===== config.mk =====
export PLATFORM = ihp-sg13g2
export DESIGN_NAME = mul_sequencer_flat
export DESIGN_NICKNAME = d
export VERILOG_FILES = /design/src/rtl/mul_sequencer_if.sv /design/src/rtl/mul_sequencer.sv /design/src/flat_wrapper.sv
export SDC_FILE = /design/constraint.sdc
export NUM_CORES = 1
export LEC_CHECK = 0
export ABC_AREA = 0
export BUFFER_PORTS_ARGS = -buffer_cell sg13g2_buf_2
export CORE_AREA = 25 25 280 309
export DETAILED_ROUTE_END_ITERATION = 7
export DIE_AREA = 0 0 305 334
export GPL_TIMING_DRIVEN = 0
export MAX_ROUTING_LAYER = Metal4
export PLACE_DENSITY_LB_ADDON = 0.08
export SETUP_SLACK_MARGIN = 0.05
export SLEW_MARGIN = 20
export SYNTH_ARGS = -nofsm -noshare
export SYNTH_HDL_FRONTEND = slang
export SYNTH_SLANG_ARGS = --single-unit

===== constraint.sdc =====
create_clock -name clk -period 1.5 [get_ports clk]
set_clock_uncertainty 0.05 [all_clocks]
set_input_delay 0.375 -clock clk [delete_from_list [all_inputs] [get_ports clk]]
set_output_delay 0.375 -clock clk [all_outputs]
set_load 0.03 [all_outputs]

===== src/rtl/mul_sequencer_if.sv =====
// Handshake and shared-ALU bundle between the
// pipeline control and the MUL sequencer.
interface mul_sequencer_if #(
  parameter int N = 64
);
  logic         start;
  logic [N-1:0] multiplicand;
  logic [N-1:0] multiplier;
  logic [N-1:0] aluResult;
  logic         busy;
  logic         done;
  logic [N-1:0] product;
  logic         aluOwn;
  logic         AluSrc;
  logic [3:0]   AluControl;
  logic [N-1:0] aluA;
  logic [N-1:0] aluB;

  modport master (
    output start,
    output multiplicand,
    output multiplier,
    output aluResult,
    input  busy,
    input  done,
    input  product,
    input  aluOwn,
    input  AluSrc,
    input  AluControl,
    input  aluA,
    input  aluB
  );

  modport slave (
    input  start,
    input  multiplicand,
    input  multiplier,
    input  aluResult,
    output busy,
    output done,
    output product,
    output aluOwn,
    output AluSrc,
    output AluControl,
    output aluA,
    output aluB
  );
endinterface


===== src/rtl/mul_sequencer.sv =====
// Shift-and-add MUL controller that borrows the
// execute-stage ALU for one ADD per multiplier bit.
module mul_sequencer #(
  parameter int N = 64
) (
  input  logic          clk,
  input  logic          reset,
  mul_sequencer_if.slave bus
);
  localparam int CW = $clog2(N);

  typedef enum logic [1:0] {
    IDLE,
    RUN,
    DONE
  } state_t;

  state_t         state;
  state_t         state_nx;
  logic [N-1:0]   acc;
  logic [N-1:0]   mcand;
  logic [N-1:0]   mplier;
  logic [N-1:0]   product_q;
  logic [CW-1:0]  cnt;
  logic [N-1:0]   mplier_sh;
  logic           last;

  assign mplier_sh = mplier >> 1;
  // Stop early once no set bits remain
  assign last = (mplier_sh == '0) ||
                (cnt == CW'(N - 1));

  always_ff @(posedge clk) begin
    if (reset) begin
      state     <= IDLE;
      acc       <= '0;
      mcand     <= '0;
      mplier    <= '0;
      cnt       <= '0;
      product_q <= '0;
    end else begin
      state <= state_nx;
      unique case (state)
        IDLE: begin
          if (bus.start) begin
            mcand  <= bus.multiplicand;
            mplier <= bus.multiplier;
            acc    <= '0;
            cnt    <= '0;
            if (bus.multiplier == '0)
              product_q <= '0;
          end
        end
        RUN: begin
          acc    <= bus.aluResult;
          mcand  <= mcand << 1;
          mplier <= mplier_sh;
          cnt    <= cnt + CW'(1);
          if (last)
            product_q <= bus.aluResult;
        end
        default: begin
        end
      endcase
    end
  end

  always_comb begin
    state_nx       = state;
    bus.busy       = 1'b0;
    bus.done       = 1'b0;
    bus.aluOwn     = 1'b0;
    bus.AluSrc     = 1'b0;
    bus.AluControl = 4'b0000;
    bus.aluA       = '0;
    bus.aluB       = '0;
    unique case (state)
      IDLE: begin
        if (bus.start)
          state_nx = (bus.multiplier == '0) ?
                     DONE : RUN;
      end
      RUN: begin
        bus.busy       = 1'b1;
        bus.aluOwn     = 1'b1;
        bus.AluControl = 4'b0010;
        bus.aluA       = acc;
        bus.aluB       = mplier[0] ? mcand : '0;
        if (last)
          state_nx = DONE;
      end
      DONE: begin
        bus.busy = 1'b1;
        bus.done = 1'b1;
        state_nx = IDLE;
      end
      default: begin
        state_nx = IDLE;
      end
    endcase
  end

  assign bus.product = product_q;
endmodule


===== src/flat_wrapper.sv =====
// flat-port wrapper written by rule: the top's interface ports become plain ports
module mul_sequencer_flat 
#(
  parameter int N = 64
)
  (clk, reset, bus_start, bus_multiplicand, bus_multiplier, bus_aluResult, bus_busy, bus_done, bus_product, bus_aluOwn, bus_AluSrc, bus_AluControl, bus_aluA, bus_aluB);
  mul_sequencer_if #(.N(N)) bus_i ();
  input  logic clk;
  input  logic reset;
  input wire logic [$bits(bus_i.start)-1:0] bus_start;
  input wire logic [$bits(bus_i.multiplicand)-1:0] bus_multiplicand;
  input wire logic [$bits(bus_i.multiplier)-1:0] bus_multiplier;
  input wire logic [$bits(bus_i.aluResult)-1:0] bus_aluResult;
  output wire logic [$bits(bus_i.busy)-1:0] bus_busy;
  output wire logic [$bits(bus_i.done)-1:0] bus_done;
  output wire logic [$bits(bus_i.product)-1:0] bus_product;
  output wire logic [$bits(bus_i.aluOwn)-1:0] bus_aluOwn;
  output wire logic [$bits(bus_i.AluSrc)-1:0] bus_AluSrc;
  output wire logic [$bits(bus_i.AluControl)-1:0] bus_AluControl;
  output wire logic [$bits(bus_i.aluA)-1:0] bus_aluA;
  output wire logic [$bits(bus_i.aluB)-1:0] bus_aluB;
  assign bus_i.start = bus_start;
  assign bus_i.multiplicand = bus_multiplicand;
  assign bus_i.multiplier = bus_multiplier;
  assign bus_i.aluResult = bus_aluResult;
  assign bus_busy = bus_i.busy;
  assign bus_done = bus_i.done;
  assign bus_product = bus_i.product;
  assign bus_aluOwn = bus_i.aluOwn;
  assign bus_AluSrc = bus_i.AluSrc;
  assign bus_AluControl = bus_i.AluControl;
  assign bus_aluA = bus_i.aluA;
  assign bus_aluB = bus_i.aluB;
  mul_sequencer #(.N(N)) u_core (.clk(clk), .reset(reset), .bus(bus_i));
endmodule

==> results of run 1 <==
[synth_stat cells (2+ instances only)]
cell type  count
buf_16         5
nor2b_1        2
a22oi_1       66
buf_2         27
buf_8         13
and3_1         2
buf_4          5
nand2_1      256
nor4_2        11
nor2_1       198
nand4_1       71
nor4_1        21
o21ai_1       66
a21oi_1      317
inv_1          3
xnor2_1        3
buf_1        107
and2_1       134
nor3_1         6
dfrbpq_1     264
[state kept, by name (all words and copies together) (netlist names)]
register / count
u_core.acc: 64
u_core.bus.product: 64
u_core.mcand: 64
u_core.mplier: 64
u_core.cnt: 6
u_core.state: 2
[final timing paths]
check / from / end / slack, ns / cells after the start
hold / removal: u_core.cnt[5] / u_core.cnt[5] / 0.24 / 2
setup reg to reg: u_core.mplier[32] / u_core.bus.product[62] / -0.30 / 11
hold reg to reg: u_core.cnt[5] / u_core.cnt[5] / 0.24 / 2
setup / recovery: u_core.state[0] / bus_aluA[1] / -0.34 / 13
[per-layer routing]
| metal | wire, µm | global-route usage | share of wire |
|---|---|---|---|
| Metal4 | 1470 | 0 | 0.018 |
| Metal5 | 0 | - | 0 |
| Metal3 | 37600 | 0.170 | 0.47 |
| Metal2 | 40600 | 0.235 | 0.51 |
[cell type report]
cell class / count / share of cell area
inverters: 4 / 0.00144
tie cells: 268 / 0.0499
repair buffers: 577 / 0.231
multi-input cells: 1161 / 0.266
plain buffers: 155 / 0.0623
flip-flops and latches: 264 / 0.332
clock buffers: 49 / 0.0570
[worst register-to-register path, stage by stage (launching register included)]
cell and delay [ns]:
dfrbpq_1 0.20, nor4_2 0.17, nand4_1 0.23, or4_1 0.29
a21o_1 0.15, buf_8 0.09, buf_16 0.07, buf_16 0.08
buf_16 0.08, buf_16 0.07, o21ai_1 0.11, a21oi_1 0.08
[power by group through the flow]
stage	Combinational [W]	Sequential, W	Clock, W
global placement	0.00254	0.0105	0
CTS	0.00379	0.0105	0.00712
global route	0.00422	0.0105	0.00741
floorplan	0.00155	0.0105	0
finish	0.00391	0.0105	0.00706
detailed placement	0.00276	0.0105	0
[stage by stage]
step                      power (W)  hold slack [ns]  cells
after floorplan              0.0121            0.221   1854
after global placement       0.0130            0.230   2243
after detailed placement     0.0133            0.237   2391
after CTS                    0.0214            0.211   2469
after global routing         0.0221            0.210   2478
final                        0.0214            0.241   2478
[cell families after synthesis]
logic type | after synthesis | synth area share
DFF | 264 | 0.522
muxes | 1 | 0.000732
AOI/OAI and AO/OA | 451 | 0.170
xor gates and xnor gates | 4 | 0.00234
other | 2 | 0.000585
buffers and inverters | 161 | 0.0666
and+or+nand+nor | 705 | 0.238
[repair_timing]
item / CTS / global route
resized for setup: 601 / 60
hold buffers: 0 / 0
endpoints found under the setup margin: 391 / 386
setup buffers: 30 / 17
pin swaps: 150 / 34
gates cloned: 0 / 0
==> summary.md, run 1 <==
| Metric | Value |
|---|---|
| Area grow syn2layout | `57.3%` |
| Routed via count | `13760` |
| CP arrival | `1.42 ns` |
| Worst-Skew Late Latency | `about 0.27 ns` |
| Initial Util | `0.348` |
| Crit path buffers/inverters | `11` |
| Setup ws final | `-0.342 ns` |
| Commonest non-fill, non-tap cell in the layout | `a21oi_1` |
| Failing checks | `setup timing` |
| Grt total ovfl | `0` |
| Routed len/inst | `about 32 µm` |
| Clk pin slew, worst setup/hold paths | `~0.03 ns` |
| GRT Util Overall | `0.138` |
| Sequential area share after synthesis | `0.522` |
| GPL Wtd Cong | `0.751` |
| Post-route setup TNS | `-60.75 ns` |
| Post-synth top flop | `dfrbpq_1` |
| Initial detailed-routing violation count | `between 700 and 800` |
| Share of cells above drive strength 1 | `0.276` |
| H-tree levels | `3` |
| Slew @ Worst Pin | `about 0.29 ns` |
| Antenna violations before repair | `0` |
| Post-layout nets | `about 2700` |
| Width of the die | `305 µm` |
| Unrepaired setup endpoints after global routing | `yes` |
| Number of global-route vias before repair | `~15000` |
| Crit-path leading delay family | `buffers and inverters` |
| Port Buf Inserts | `~390` |
| Pre-CTS setup slack | `-1.63 ns` |
| Root buf cell | `buf_16` |
| Fin crit share | `1.23` |
| Post-synth cell types | `31` |
| Pre-Repair DR Iteration Count | `5` |
| Syn Std Cell Area | `24800 µm²` |
| Slowest CP cell | `dfrbpq_1` |
| Largest cells by area after synthesis | `dfrbpq_1 (52%), a21oi_1 (12%), nand2_1 (7.5%)` |
| Max cap viols | `0` |
| DIE HEIGHT | `around 330 µm` |
| First-pass GRT wire length | `roughly 120000 µm` |
| Critical Path RT | `roughly 1.1 ns` |
| Type of the tightest min-delay check | `reg -> reg` |
| Fillers | `3953` |
| Pleak | `between 2000 and 2500 nW` |
| CTS tree | `built` |
| Final Critical Period | `about 1.8 ns` |
| CP Class | `reg -> out` |
| Worst path max stage delay | `roughly 0.18 ns` |
| Mapped Avg Cell Area | `~16 µm²` |
| Max VDD drop | `27.7 mV` |
| Clock power frac | `0.330` |
| Switching share of total power | `0.209` |
| Reg area | `~13000 µm²` |
| Number of tapcells | `0` |
| Yosys top cell area share | `0.522` |
| PwrDens | `between 500 and 600 nW/µm²` |
| Largest area contributor in the netlist | `dfrbpq_1` |
| P_int | `0.0169 W` |
| Flop pwr share | `0.488` |
| Multi-input gate area | `~10000 µm²` |
| CTS Sinks | `approximately 260` |
| Pins over their fanout limit | `0` |
| Largest net degree at the start of global routing | `11` |
| Final WL | `~80000 µm` |
| Finished Cell Area | `39000 µm²` |
| Most frequent cells in the layout | `a21oi_1 (316), buf_2 (299), tiehi (264)` |
| Hpwl dp | `roughly 65000 µm` |
| Finished Core Util | `0.548` |
| Num ports | `395` |
| Max Root-Sink Buffers | `3` |
| Crit end category | `output pin` |
| Comb pwr share | `0.182` |
| Slew HR | `0.885` |
| Number of diodes | `0` |
| Psw | `between 0.004 and 0.005 W` |
| Core area | `slightly above 70000 µm²` |
| CP max FO | `8` |
| CP most frequent cell | `buf_16` |
| Worst Setup Start Kind | `flop` |
| Routed Antenna Nets | `0` |
| Fmax | `around 0.54 GHz` |
| DRC Markers | `0` |
| Yosys warns | `1` |
| Crit path cell chain | `buf_8 > nand2_2 > buf_8 > buf_16 > inv_16 > buf_16 > buf_16 > buf_16 > buf_16 > buf_8 > buf_16 > and2_2 > buf_8` |
| Setup violators final | `between 200 and 250` |
| Area of the die | `between 100000 and 150000 µm²` |
| Placement Cell Area | `approximately 31000 µm²` |
| Hold Violations, Final | `0` |
| Post-synthesis register bit count | `264` |
| Outcome | `finished, violations left` |
| Post-Syn Instances | `roughly 1600` |
| TritonCTS Buffers | `42` |
| Rows | `74` |
| Vias per Instance | `approximately 5.6` |
| Max-slew violations | `0` |
(Power assumes the default switching activity.)
==> run 2: changes to the inputs <==
- SETUP_SLACK_MARGIN: 0.05 -> 0.5
==> summary.md, run 2 (synthesis results as in run 1) <==
| Metric | Value |
|---|---|
| Final WL | `79600 µm (about the same)` |
| Unrepaired setup endpoints after global routing | `yes` |
| Initial detailed-routing violation count | `653 (-17%)` |
| Pleak | `2270 nW (-4.2%)` |
| Number of global-route vias before repair | `15038 (+3.3%)` |
| Total power | `0.0222 W (+3.8%)` |
| Port Buf Inserts | `389 (unchanged)` |
| DIE HEIGHT | `334 µm (unchanged)` |
| Fillers | `3733 (-5.6%)` |
| Setup ws final | `-0.380 ns (-0.0381 ns)` |
| Finished Core Util | `0.590 (+0.0422)` |
| Worst Setup Start Kind | `input pin` |
| Max Used Layer | `Metal4` |
| Max cap viols | `0 (unchanged)` |
| CP arrival | `1.97 ns (+0.55 ns)` |
| Crit end category | `flop` |
| TritonCTS Buffers | `42 (unchanged)` |
| First-pass GRT wire length | `115000 µm (-0.15%)` |
| Max-slew violations | `0 (unchanged)` |
| Max Root-Sink Buffers | `3 (unchanged)` |
| Number of tapcells | `0 (unchanged)` |
| GPL Wtd Cong | `0.725 (-3.4%)` |
| Commonest non-fill, non-tap cell in the layout | `buf_2` |
| Post-layout nets | `2688 (+0.75%)` |
| Number of diodes | `0 (unchanged)` |
| Antenna violations before repair | `0 (unchanged)` |
| Vias per Instance | `5.54 (-0.22%)` |
| Metal4 WL post-DR | `1370 µm (-6.9%)` |
| Worst hold slack | `0.251 ns (+0.0100 ns)` |
| Root buf cell | `buf_16` |
| GRT Util Overall | `0.137 (-0.000921)` |
| Setup violators final | `323 (+40%)` |
| Routed via count | `13840 (+0.58%)` |
| Hpwl dp | `64300 µm (-0.69%)` |
| CTS tree | `built` |
| Critical Path RT | `1.59 ns (+0.52 ns)` |
| Slew @ Worst Pin | `0.315 ns (+0.0260 ns)` |
| Hold Violations, Final | `0 (unchanged)` |
| CTS Sinks | `264 (unchanged)` |
| Num ports | `395 (unchanged)` |
| Slew HR | `0.874 (-0.0104)` |
| Worst-Skew Late Latency | `0.27 ns (about the same)` |
| PwrDens | `529 nW/µm² (-3.6%)` |
| Grt total ovfl | `0 (unchanged)` |
| Most frequent cells in the layout | `buf_2 (304), tiehi (264), dfrbpq_1 (259)` |
| CP max FO | `8 (unchanged)` |
| Post-CTS Hold Buffers | `0 (unchanged)` |
| Rows | `74 (unchanged)` |
| Core area | `71200 µm² (unchanged)` |
| Type of the tightest min-delay check | `reg -> reg` |
| Pre-CTS setup slack | `-1.63 ns (-0.00145 ns)` |
| Share of cells above drive strength 1 | `0.398 (+0.122)` |
| Worst path max stage delay | `0.34 ns (+0.16 ns)` |
| H-tree levels | `3 (unchanged)` |
| Outcome | `finished, violations left` |
| Largest net degree at the start of global routing | `9 (-2)` |
| Failing checks | `setup timing` |
| Pre-Repair DR Iteration Count | `4 (-1)` |
| Area grow syn2layout | `69.4%` |
| Routed len/inst | `31.9 µm (-0.79%)` |
| DRC Markers | `0 (unchanged)` |
| Max VDD drop | `16.2 mV (-42%)` |
| Width of the die | `305 µm (unchanged)` |
| DRT Metal2 WL | `41800 µm (+3.0%)` |
| Final Critical Period | `1.88 ns (+0.0381 ns)` |
| Clk pin slew, worst setup/hold paths | `0.02 ns (about the same)` |
| CP Class | `in -> reg` |
| Metal3 WL | `36500 µm (-3.0%)` |
| Pins over their fanout limit | `0 (unchanged)` |
| Fin crit share | `1.25 (+0.0254)` |
| CP most frequent cell | `buf_16` |
| Routed Antenna Nets | `0 (unchanged)` |
| Post-Layout Cell Count | `2498 (+0.81%)` |
| Initial Util | `0.348 (unchanged)` |
| DP Cell Count | `2391 (unchanged)` |
| Slowest CP cell | `nand4_1` |
| Area of the die | `102000 µm² (unchanged)` |
| Fmax | `0.532 GHz (-2.0%)` |
| Crit path cell chain | `buf_16 > nor4_2 > nand4_1 > nor4_2 > buf_2 > o21ai_1 > buf_2 > buf_8 > buf_16 > buf_16 > buf_16 > o21ai_1 > a21oi_1` |
## run 2: cell types whose count changed in the layout (fill, tap and decap cells not counted), moves of 31 or more
| cell | delta |
|---|---|
| buf_16 | +47 |
| buf_1 | -31 |
| a21oi_2 | +143 |
| and2_1 | -98 |
| and2_2 | +98 |
| a21oi_1 | -143 |
## run 2: repair_timing
item                       in CTS  in global routing
setup endpoints to repair     458                460
resized for setup             413                232
pin swaps                      45                 82
setup buffers                  29                 29
## run 2: path summary, 6_finish.rpt
path                                 end  cells past startpoint              startpoint  slack (ns)
setup / recovery  u_core.bus.product[53]                     13       bus_multiplier[9]       -0.38
hold / removal    u_core.bus.product[10]                      2  u_core.bus.product[10]        0.25
setup reg to reg       u_core.mplier[62]                     22         u_core.state[0]       -0.36
hold reg to reg   u_core.bus.product[10]                      2  u_core.bus.product[10]        0.25
## run 2: where the power goes
group / switching (W) / internal [W]
logic: 0.00213 / 0.00256
registers: 0.000253 / 0.0102
clock network: 0.00233 / 0.00475
total: 0.00471 / 0.0175
## run 2: area by class of cell
type / count / area [µm²] / share of cell area
inverters: 4 / 39.9 / 0.000950
tie cells: 268 / 1950 / 0.0463
clock buffers: 49 / 2220 / 0.0529
multi-input cells: 1161 / 11400 / 0.272
plain buffers: 157 / 3780 / 0.0900
flip-flops and latches: 264 / 12900 / 0.308
repair buffers: 595 / 9650 / 0.230
## run 2: routing by layer
| layer | vias up | GRT usage |
|---|---|---|
| Metal1 | 7234 | - |
| Metal2 | 6452 | 0.237 |
| Metal3 | 154 | 0.165 |
| Metal4 | 0 | 0.00254 |
| Metal5 | - | - |
## run 2: through the flow
| stage | setup TNS, ns | area [µm²] |
|---|---|---|
| 5_1_grt | -122.18 | 42000 |
| 2_1_floorplan | 0 | 29500 |
| 3_3_place_gp | -64.30 | 33000 |
| 3_5_place_dp | -348.41 | 34100 |
| 4_1_cts | -97.18 | 39700 |
| 6_report | -87.22 | 42000 |
## run 2: worst max-delay path: cells and delay by family
kind,cells,cell delay [ns]
AND/OR/NAND/NOR,3,0.73
buffers and inverters,7,0.59
AO/OA/AOI/OAI,3,0.26
==> run 3: changes to the inputs <==
- clock period: 1.5 -> 2.3 ns (I/O delays scaled with it)
==> summary.md, run 3 (synthesis results as in run 1) <==
| Metric | Value |
|---|---|
| GPL Wtd Cong | `0.742 (+2.3%)` |
| Pins over their fanout limit | `0 (unchanged)` |
| DIE HEIGHT | `334 µm (unchanged)` |
| Routed via count | `13717 (-0.89%)` |
| DRC Markers | `0 (unchanged)` |
| Crit end category | `flop` |
| Max-slew violations | `0 (unchanged)` |
| Slew HR | `0.870 (-0.00435)` |
| Area of the die | `102000 µm² (unchanged)` |
| Flop pwr share | `0.496 (+0.025)` |
| Hold Violations, Final | `0 (unchanged)` |
| Unrepaired setup endpoints after global routing | `yes` |
| CTS Sinks | `264 (unchanged)` |
| Clock power frac | `0.337 (+0.019)` |
| Post-Layout Cell Count | `2472 (-1.0%)` |
| Number of tapcells | `0 (unchanged)` |
| Reg2Reg Depth | `11 (-50%)` |
| Fin crit share | `0.906` |
| First-pass GRT wire length | `114000 µm (-1.2%)` |
| Final WL | `78500 µm (-1.4%)` |
| CTS tree | `built` |
| Routed len/inst | `31.8 µm (-0.35%)` |
| Area grow syn2layout | `53.5%` |
| Vias per Instance | `5.55 (+0.15%)` |
| Number of global-route vias before repair | `14521 (-3.4%)` |
| Max Root-Sink Buffers | `3 (unchanged)` |
| CP max FO | `8 (unchanged)` |
| Antenna violations before repair | `0 (unchanged)` |
| Clk pin slew, worst setup/hold paths | `0.03 ns (about the same)` |
| Slew @ Worst Pin | `0.326 ns (+0.0109 ns)` |
| H-tree levels | `3 (unchanged)` |
| Worst hold slack | `0.247 ns (-0.00461 ns)` |
| Type of the tightest min-delay check | `reg -> reg` |
| Core area | `71200 µm² (unchanged)` |
| Max VDD drop | `7.96 mV (-51%)` |
| Num ports | `395 (unchanged)` |
| Most frequent cells in the layout | `a21oi_1 (316), buf_2 (302), tiehi (264)` |
| Grt total ovfl | `0 (unchanged)` |
| Outcome | `finished clean` |
| Comb pwr share | `0.167 (-0.044)` |
| CP arrival | `2.18 ns (+0.21 ns)` |
| Psw | `0.00289 W (-39%)` |
| Hpwl dp | `64000 µm (-0.53%)` |
| Setup crit end | `u_core.bus.product[62]` |
| Number of diodes | `0 (unchanged)` |
| CP Class | `in -> reg` |
| PwrDens | `361 nW/µm² (-32%)` |
| Final Critical Period | `approximately 2.1 ns` |
| Root buf cell | `buf_16` |
| Pre-Repair DR Iteration Count | `5 (+1)` |
| Worst-Skew Late Latency | `0.27 ns (about the same)` |
| Setup ws final | `0.217 ns (+0.597 ns)` |
| Share of cells above drive strength 1 | `0.259 (-0.138)` |
| GRT Util Overall | `0.136 (-0.00101)` |
| Fmax | `~0.48 GHz` |
| Critical Path RT | `2.39 ns (+0.80 ns)` |
| Max cap viols | `0 (unchanged)` |
| Pleak | `2390 nW (+5.2%)` |
| Width of the die | `305 µm (unchanged)` |
| R2R setup slack | `0.36 ns (+0.72 ns)` |
| Reg-to-Reg Start | `u_core.mplier[58]` |
| Worst Setup Start Kind | `input pin` |
| Post-route setup TNS | `0 ns (+87.22 ns)` |
| Worst Setup SP | `bus_multiplier[58]` |
| Initial detailed-routing violation count | `754 (+15%)` |
| Pre-CTS setup slack | `-0.935 ns (+0.694 ns)` |
| TritonCTS Buffers | `42 (unchanged)` |
| Largest net degree at the start of global routing | `9 (unchanged)` |
| Port Buf Inserts | `389 (unchanged)` |
| Post-layout nets | `2662 (-0.97%)` |
| Commonest non-fill, non-tap cell in the layout | `a21oi_1` |
| P_int | `0.0108 W (-38%)` |
| DP Cell Count | `2391 (unchanged)` |
| R2r endpoint | `u_core.bus.product[62]` |
| Setup violators final | `0 (-100%)` |
| Post-CTS Hold Buffers | `0 (unchanged)` |
| Initial Util | `0.348 (unchanged)` |
| Routed Antenna Nets | `0 (unchanged)` |
| Rows | `74 (unchanged)` |
| Switching share of total power | `0.211 (-0.00135)` |
==> run 3: changes by cell type in the layout (fill, tap and decap cells not counted), moves of 11 or more <==
| cell | change |
|---|---|
| a21oi_1 | +143 |
| nor4_2 | -11 |
| and2_2 | -88 |
| nor4_1 | +11 |
| buf_8 | -19 |
| buf_1 | +71 |
| and2_1 | +88 |
| a21oi_2 | -143 |
| buf_16 | -59 |
| buf_4 | -17 |
==> run 3: power groups by stage <==
stage                     sequential, W  combinational (W)  clock (W)
after floorplan                 0.00687            0.00101          0
after global placement          0.00686            0.00165          0
after detailed placement        0.00686            0.00179          0
after CTS                       0.00682            0.00219    0.00466
after global routing            0.00684            0.00249    0.00485
final                           0.00682            0.00229    0.00463
==> run 3: layout make-up <==
class	instances	area, µm²
flip-flops and latches	264	12900
inverters	4	56.2
clock buffers	49	2220
tie cells	268	1950
multi-input cells	1161	10300
fillers	4054	33100
plain buffers	157	2390
repair buffers	569	8170
==> run 3: worst max-delay path: stages <==
cell	delay, ns
buf_2	0.07
nor4_2	0.29
nand4_1	0.26
nor4_2	0.20
buf_8	0.13
o21ai_1	0.06
buf_2	0.09
buf_8	0.08
buf_16	0.09
buf_16	0.08
buf_16	0.07
o21ai_1	0.10
a21oi_1	0.08
==> run 3: stage by stage <==
stage	power [W]	utilization	area (µm²)
after floorplan	0.00788	-	26700
after global placement	0.00850	0.425	30300
after detailed placement	0.00865	0.440	31300
after CTS	0.0137	0.527	37500
after global routing	0.0142	0.535	38100
final	0.0137	0.535	38100
==> run 3: metal layers <==
metal	vias to the layer above	wire, µm	GRT usage
Metal1	7172	-	-
Metal2	6375	40000	0.232
Metal3	170	37300	0.168
Metal4	0	1230	0.000959
Metal5	-	0	-
==> run 3: how the worst min path moves through the flow <==
| stage | startpoint | endpoint | slack [ns] | cells past startpoint |
|---|---|---|---|---|
| after floorplan | u_core.cnt[5] | u_core.cnt[5] | 0.22 | 2 |
| after global placement | u_core.cnt[5] | u_core.cnt[5] | 0.23 | 2 |
| after detailed placement | u_core.cnt[5] | u_core.cnt[5] | 0.24 | 2 |
| after CTS | u_core.cnt[5] | u_core.cnt[5] | 0.25 | 2 |
| after global routing | u_core.acc[26] | u_core.acc[26] | 0.26 | 2 |
| final | u_core.cnt[5] | u_core.cnt[5] | 0.25 | 2 |
==> run 3: timing repair <==
item,4_1_cts,5_1_grt
endpoints found under the setup margin,337,341
pin swaps,80,27
gates resized for setup,471,77
setup buffers,20,12
